[src/rtl/alu_wb_stage.sv]
// rtl/alu_wb_stage.sv - ALU result capture, writeback decode, FIFO buffering and overflow traps
module alu_wb_stage #(
    parameter int DEPTH = 2,
    parameter int CNT_W = 8
) (
    input  logic             clk,
    input  logic             rst_n,
    input  logic             in_valid,
    output logic             in_ready,
    input  logic [31:0]      in_instr,
    input  logic [31:0]      in_result,
    input  logic [2:0]       in_flags,
    input  logic             flush,
    input  logic             wb_ready,
    output logic             wb_valid,
    output logic             wb_en,
    output logic [4:0]       wb_addr,
    output logic [31:0]      wb_data,
    output logic             ovf_exc,
    output logic [CNT_W-1:0] exc_count
);
    localparam int AW = $clog2(DEPTH);
    localparam int PW = AW + 1;
    // Entry layout: {trap, wb_en, dest[4:0], result[31:0]}
    localparam int EW = 39;

    logic [5:0]    op;
    logic [5:0]    fn;
    logic          r_writer;
    logic          i_writer;
    logic          dec_trap;
    logic          dec_en;
    logic [4:0]    dest;

    logic [EW-1:0] mem [DEPTH];
    logic [PW-1:0] wr_ptr;
    logic [PW-1:0] rd_ptr;
    logic [PW-1:0] wr_nxt;
    logic [PW-1:0] rd_nxt;
    logic          empty;
    logic          full_nxt;
    logic          push;
    logic          pop;
    logic [EW-1:0] head;
    logic          head_trap;
    logic          unused_bits;

    assign op = in_instr[31:26];
    assign fn = in_instr[5:0];

    // Only opcode/funct and the two register fields matter; flags[1:0] are not stored
    assign unused_bits = ^{in_instr[25:21], in_instr[10:6], in_flags[1:0]};

    // Decode destination, write enable and signed-overflow trap of the incoming entry
    always_comb begin
        r_writer = 1'b0;
        i_writer = 1'b0;
        if (op == 6'h00) begin
            case (fn)
                6'h20, 6'h21, 6'h22, 6'h23, 6'h24,
                6'h25, 6'h26, 6'h27, 6'h2A, 6'h2B: r_writer = 1'b1;
                default:                           r_writer = 1'b0;
            endcase
        end
        case (op)
            6'h08, 6'h09, 6'h0A, 6'h0B,
            6'h0C, 6'h0D, 6'h0E, 6'h0F: i_writer = 1'b1;
            default:                    i_writer = 1'b0;
        endcase
        dest     = r_writer ? in_instr[15:11] : in_instr[20:16];
        // Only add, sub and addi trap; their unsigned variants never do
        dec_trap = in_flags[2] & ((op == 6'h08) |
                                  ((op == 6'h00) & ((fn == 6'h20) | (fn == 6'h22))));
        dec_en   = (r_writer | i_writer) & ~dec_trap & (dest != 5'd0);
    end

    assign empty     = (wr_ptr == rd_ptr);
    assign wb_valid  = ~empty;
    assign push      = in_valid & in_ready;
    assign pop       = wb_valid & wb_ready;
    assign head      = mem[rd_ptr[AW-1:0]];
    assign head_trap = head[38];

    // Head fields read as zero while the FIFO is empty so reset/flush leave clean outputs
    assign wb_en   = wb_valid & head[37];
    assign wb_addr = wb_valid ? head[36:32] : 5'd0;
    assign wb_data = wb_valid ? head[31:0]  : 32'd0;

    // Next pointer values; flush wins over any same-cycle push or pop
    always_comb begin
        wr_nxt = flush ? '0 : wr_ptr + PW'(push);
        rd_nxt = flush ? '0 : rd_ptr + PW'(pop);
        full_nxt = (wr_nxt[AW] != rd_nxt[AW]) && (wr_nxt[AW-1:0] == rd_nxt[AW-1:0]);
    end

    // Pointer state and the registered ready, which always tracks !full
    always_ff @(posedge clk or negedge rst_n) begin
        if (!rst_n) begin
            wr_ptr   <= '0;
            rd_ptr   <= '0;
            in_ready <= 1'b1;
        end else begin
            wr_ptr   <= wr_nxt;
            rd_ptr   <= rd_nxt;
            in_ready <= ~full_nxt;
        end
    end

    // Entry storage; a write discarded by flush is harmless since pointers return to zero
    always_ff @(posedge clk) begin
        if (push) begin
            mem[wr_ptr[AW-1:0]] <= {dec_trap, dec_en, dest, in_result};
        end
    end

    // Exception pulse and saturating counter on pop of a trapping entry
    always_ff @(posedge clk or negedge rst_n) begin
        if (!rst_n) begin
            ovf_exc   <= 1'b0;
            exc_count <= '0;
        end else begin
            ovf_exc <= pop & head_trap & ~flush;
            if (pop && head_trap && !flush && (exc_count != {CNT_W{1'b1}})) begin
                exc_count <= exc_count + 1'b1;
            end
        end
    end
endmodule
[config.mk]
export PLATFORM = asap7
export DESIGN_NAME = alu_wb_stage
export DESIGN_NICKNAME = d
export VERILOG_FILES = /design/src/rtl/alu_wb_stage.sv
export SDC_FILE = /design/constraint.sdc
export NUM_CORES = 1
export LEC_CHECK = 0
export ABC_CLOCK_PERIOD_IN_PS = 210
export BUFFER_PORTS_ARGS = -buffer_cell BUFx2_ASAP7_75t_R
export CORE_MARGIN = 2
export CORE_UTILIZATION = 50
export CORNER = BC
export CTS_BUF_LIST = BUFx16f_ASAP7_75t_R
export CTS_CLUSTER_DIAMETER = 8
export DETAILED_ROUTE_END_ITERATION = 10
export PLACE_DENSITY = 0.85
export SLEW_MARGIN = 20
export SYNTH_ARGS = -nofsm -noshare
export SYNTH_HDL_FRONTEND = slang
export SYNTH_SLANG_ARGS = --single-unit
[constraint.sdc]
# times in ps, capacitances in fF
create_clock -name clk -period 210 [get_ports clk]
set_clock_uncertainty 20 [all_clocks]
set_input_delay 0 -clock clk [delete_from_list [all_inputs] [get_ports clk]]
set_output_delay 0 -clock clk [all_outputs]
set_load 3 [all_outputs]
* Yosys cells after proc, flatten, opt, wreduce, memory -nomap -nowiden *
Memories as Yosys holds them, arrays and structs flattened.
Cells that the tools add are included.

word-level totals
  memory bits (read-only) = 16
  RAM bits = 78
  output and inout bits = 49
  bits in registers = 14
  memories = 2
  input bits = 72
  logic and storage cells = 60

operators by class
  multiplexer cells = 10
  $add $sub $neg = 3
  reduce and logical (&&, ||, !) cells = 9
  eq/ne operators = 15
  bitwise gates (word level) = 16

memory list
  name              words  bits a word  rd ports  clocked after Yosys merged registers in  write ports  RTL line  RTL
  mem               2      39           1         0                                        1            35        logic [EW-1:0] mem [DEPTH];
  (name not given)  16     1            1         0                                        0            65        case (op)

operator list
  cell                   number
  $eq A6 B6 Y1 const B   10
  $mux W32               1
  $mux W5                2
  $reduce_or A10 Y1      1
  $and A1 B1 Y1          9
  $add A8 B1 Y8 const B  1
  $ne A8 B8 Y1 const B   1
  $eq A6 B4 Y1 const B   1
  $logic_not A6 Y1       1
  $mux W1                5
  $reduce_bool A5 Y1     1
  $add A2 B1 Y2          2
  $logic_and A1 B1 Y1    4
  $mux W2                2
  $not A1 Y1             4
  $or A1 B1 Y1           3
  $eq A2 B2 Y1           1
  $logic_not A2 Y1       1
  $eq A1 B1 Y1           1
  $logic_not A1 Y1       1
  $ne A1 B1 Y1           1

* Logic depth before layout (Yosys ltp) *
  depth after elaboration = 8
  depth in mapped cells = 7
  gate-level depth less buffers = 5

* Least setup slack after synthesis *
No wires, ideal clock.

  path kind = register to register
  start = reg wr_ptr[0]
  end = reg exc_count[6]
  path slack = 7.9 ps
  clock period less this slack = 202.1 ps
  required time = 174.5 ps
  data arrival time = 166.6 ps
  stages on the path, launching flop included = 6
  library setup time = 15.5 ps
  path buffers = 0
  cell sequence = DFFASRHQNx1 -> XNOR2x1 -> AOI21x1 -> AND3x2 -> AND4x1 -> XNOR2x1

on the way
  word-level cells in the longest chain between the ends = 6

ends and longest elaborated chain
  element                           RTL line  RTL
  start: declaration                36        logic [PW-1:0] wr_ptr;
  start signal: assignment          103       wr_ptr <= wr_nxt;
  $eq A2 B2 Y1                      77        assign empty = (wr_ptr == rd_ptr);
  $not A1 Y1                        78        assign wb_valid = ~empty;
  $and A1 B1 Y1                     80        assign pop = wb_valid & wb_ready;
  $logic_and A1 B1 Y1 (3 in a row)  123       if (pop && head_trap && !flush && (exc_count != {CNT_W{1'b1}})) begin
  end signal: assignment            124       exc_count <= exc_count + 1'b1;
  end: declaration                  20        output logic [CNT_W-1:0] exc_count

No other way between the ends.
A chain may end at the register's enable or synchronous reset.

* Worst setup path in the final report *
  start = reg rd_ptr[0]
  end = out wb_data[29]

on the way
  word-level cells in the longest chain between the ends = 2
  elaborated cells on any way between the ends = 3
  those cells by class = eq/ne (1); mux (1); memory (1)

ends and longest elaborated chain
  element                                         RTL line  RTL
  start: declaration                              37        logic [PW-1:0] rd_ptr;
  start signal: assignment                        104       rd_ptr <= rd_nxt;
  $mem_v2 Z2 W39 or $eq A2 B2 Y1 (tied branches)  -
  $mux W32 (*)                                    87        assign wb_data = wb_valid ? head[31:0] : 32'd0;
  end: declaration                                18        output logic [31:0] wb_data,

Mark *: on every way between the ends. The rest lies on a longest branch, timed or not.

==> summary.log <==
qor: status.outcome finished with violations
qor: status.failed_checks setup timing
qor: sta.slew_headroom 81.9%
qor: clock_tree.clock_latency 38 ps
qor: routing.detailedRoute.firstIterationViolations 142
qor: floorplanning.core.rowCount 40
qor: clock_tree.cts_made_buffers 9
qor: logic_synthesis.synth_sequential_area_ratio 44.6%
qor: final_layout.antennaDiodeCount 0
qor: floorplanning.initial_utilization 52.3%
qor: worst_setup_path.cp_slowest_stage_delay 42 ps
qor: final_layout.area_growth_syn_to_layout 48.8%
qor: run.timing.max_cap.violations 0
qor: final_layout.final_cells 881
qor: logic_synthesis.yosys_warnings 1
qor: global_routing.grt_remaining_overflow 0
qor: routing.final_antenna_net_count 0
qor: min_path.number_of_cells_traversed_by_the_worst_hold_path 6
qor: min_path.hold_path.class in2reg
qor: placement.dp_cells 684
qor: final_layout.final_cell_mix BUFx2, DFFHQNx1, AO21x1, INVx1, NAND2x1
qor: floorplanning.die_height 15.2 um
qor: routing.wire_per_inst 1.91 um
qor: power.cellLeakagePower 0.0591 uW
qor: worst_setup_path.cpMostUsedCell BUFx6f
qor: final_layout.layout.cells.most_common BUFx2
qor: routing.vias_per_cell 6.33
qor: worst_setup_path.timing.critical_path.fanout_max 14
qor: power.pwr_density_cell 41200 nW/um^2
qor: sta.fin_ws -5.28 ps
qor: floorplanning.io_pins 121
qor: floorplanning.core_region_area 120 sq um
qor: routing.detailroute.via_count 5579
qor: clock_tree.cts.clk_slew.worst_paths 10 ps
qor: logic_synthesis.netlist_area 62.8 sq um
qor: floorplanning.chipWidth 15.2 um
qor: sta.worst-slew-pin-transition 57.8 ps
qor: worst_setup_path.critPathLaunchType flop
qor: clock_tree.tritoncts_num_sinks 92
qor: clock_tree.cts_htree_levels 3
qor: logic_synthesis.postSynthAreaPerCell 0.128 sq um
qor: power.ir_drop 27300 uV
qor: clock_tree.clock_path_buffers 2
qor: sta.final_min_period_over_clock_period 103%
qor: routing.final_wirelength 1680 um
qor: sta.tns -115 ps
qor: sta.grt_setup_unrepaired true
qor: placement.post-dp-hpwl 1040 um
qor: worst_setup_path.timing.critical_path.slowest_stage_cell DFFASRHQNx1
qor: placement.pre_cts_slack 1.78 ps
qor: worst_setup_path.setup.worst_path.end_class output pin
qor: sta.period_minus_slack 215 ps
qor: global_routing.grt_max_degree 43
qor: placement.number_of_port_buffers 108
qor: global_routing.first_global_vias 5409
qor: clock_tree.ctsRootBufferMaster BUFx16f
qor: logic_synthesis.syn-instance-count 491
qor: sta.finalSetupViolCount 38
qor: sta.fmax 4.65 GHz
qor: sta.worst_hold_slack_after_final_layout 1.67 ps
qor: global_routing.wire_length_of_the_first_global_routing_pass 2530 um
qor: floorplanning.die_area 231 sq um
qor: worst_setup_path.ordered_list_of_cells_on_the_worst_path BUFx6f -> XNOR2x1 -> NAND2x2 -> BUFx6f -> OA211x2 -> BUFx6f
qor: final_layout.fill_cells 495
qor: worst_setup_path.criticalPathCategory reg2out
qor: placement.globalplace.congestion 0.538
qor: routing.drtPass1Iterations 4
qor: final_layout.seq_area 28.1 sq um
qor: sta.report.final.slew_viol_count 0
qor: routing.route.detailed.drc 0
qor: logic_synthesis.ys_types 29
qor: placement.post_dp_cell_area 73.4 sq um
qor: clock_tree.tritoncts_clock_tree done
qor: final_layout.design.final.nets 868
qor: logic_synthesis.synth-seq-cells 92
qor: final_layout.multiInputGateArea 29.7 sq um
qor: final_layout.layout.cell_area.non_filler 93.5 sq um
qor: global_routing.grt_usage 8.38%
qor: final_layout.drive_gt1_share 54.2%
qor: worst_setup_path.worst_ep_arrival_time 195 ps
qor: worst_setup_path.depth_of_the_most_critical_reg_to_reg_path 7
qor: sta.final_hold_viol_count 0
qor: worst_setup_path.critical_path_required 190 ps
==> per-stage QoR <==
step | util (%) | power [uW]
after floorplan | - | 2380
after global placement | 61.1 | 2710
after detailed placement | 61.1 | 2740
after CTS | 75.3 | 3800
after global routing | 77.8 | 3960
final | 77.8 | 3850
==> power by group <==
| part | total (uW) | switching [uW] | internal [uW] |
|---|---|---|---|
| Clock | 673 | 272 | 402 |
| Sequential | 1250 | 148 | 1100 |
| Combinational | 1930 | 863 | 1060 |
==> cell type report <==
class | count | area share, %
inverters | 63 | 3.02
repair buffers | 312 | 28.5
clock buffers | 9 | 3.09
well taps | 80 | 2.49
tie cells | 14 | 0.655
clock inverters | 7 | 0.483
multi-input cells | 304 | 31.8
flip-flops and latches | 92 | 30.0
==> cell families after synthesis <==
kind of cell	synth area share, %
xor gates and xnor gates	2.39
other	0.0696
DFF	44.6
AOI/OAI and AO/OA	21.4
and+or+nand+nor	23.2
buffers and inverters	8.28
==> synthesized netlist by cell type <==
| cell type | count | share of area (%) |
|---|---|---|
| DFFHQNx1 | 78 | 36 |
| AO21x1 | 71 | 9.9 |
| INVx1 | 61 | 4.2 |
| NAND2x1 | 52 | 7.2 |
| OA211x2 | 40 | 7.4 |
| NOR2x1 | 39 | 5.4 |
| AND2x2 | 36 | 5.0 |
| BUFx2 | 24 | 2.8 |
| DFFASRHQNx1 | 14 | 8.4 |
| OA21x2 | 14 | 2.3 |
| AND4x1 | 10 | 1.6 |
| AND3x1 | 6 | 0.84 |
| BUFx3 | 6 | 0.84 |
| AOI21x1 | 5 | 0.93 |
| OR4x1 | 5 | 0.81 |
| XNOR2x2 | 5 | 1.3 |
| OR5x1 | 4 | 0.74 |
| XNOR2x1 | 4 | 1.1 |
| OR3x1 | 3 | 0.42 |
| AND3x2 | 2 | 0.32 |
| INVx2 | 2 | 0.19 |
| OAI21x1 | 2 | 0.37 |
| OR2x2 | 2 | 0.28 |
| AO21x2 | 1 | 0.16 |
| BUFx6f | 1 | 0.23 |
| NAND3x1 | 1 | 0.26 |
| NOR3x1 | 1 | 0.26 |
| OA31x2 | 1 | 0.35 |
| TIEHIx1 | 1 | 0.070 |
==> registers in the layout, indices dropped and copies added (netlist names) <==
register / count
exc_count: 8
in_ready: 1
mem: 78
ovf_exc: 1
rd_ptr: 2
wr_ptr: 2
==> path summary, 6_finish.rpt <==
check	from	to	slack, ps
setup / recovery	rd_ptr[0]$_DFF_PN0_	wb_data[29]	-5
hold / removal	wb_ready	ovf_exc$_DFF_PN0_	2
setup reg to reg	wr_ptr[0]$_DFF_PN0_	mem[0][23]$_DFFE_PP_	3
hold reg to reg	mem[1][28]$_DFFE_PP_	mem[1][28]$_DFFE_PP_	25
max in group asynchronous	rst_n	in_ready$_DFF_PN1_	136
min in group asynchronous	rst_n	exc_count[4]$_DFFE_PN0P_	4
==> critical path, delay by kind of cell (launching register included) <==
family | cells | cell delay (ps)
AND/OR/NAND/NOR | 1 | 13
AO/OA/AOI/OAI | 1 | 29
buffers and inverters | 3 | 49
XOR/XNOR | 1 | 20
flip-flops | 1 | 42
==> per-layer routing <==
| metal | wire [um] | GRT usage [%] | share of wire (%) |
|---|---|---|---|
| M7 | 0 | 0 | 0 |
| M6 | 0 | 0 | 0 |
| M5 | 64 | 2.91 | 3.8 |
| M4 | 185 | 3.19 | 11 |
| M3 | 894 | 18.5 | 53 |
| M2 | 540 | 16.1 | 32 |
==> timing repair <==
action,in CTS,in global routing
setup buffers,2,1
endpoints found under the setup margin,40,74
pin swaps,1,1
resized for setup,85,8
endpoints found under the hold margin,99,18
cloned,1,1
hold buffers,141,35
(Power assumes the default switching activity.)
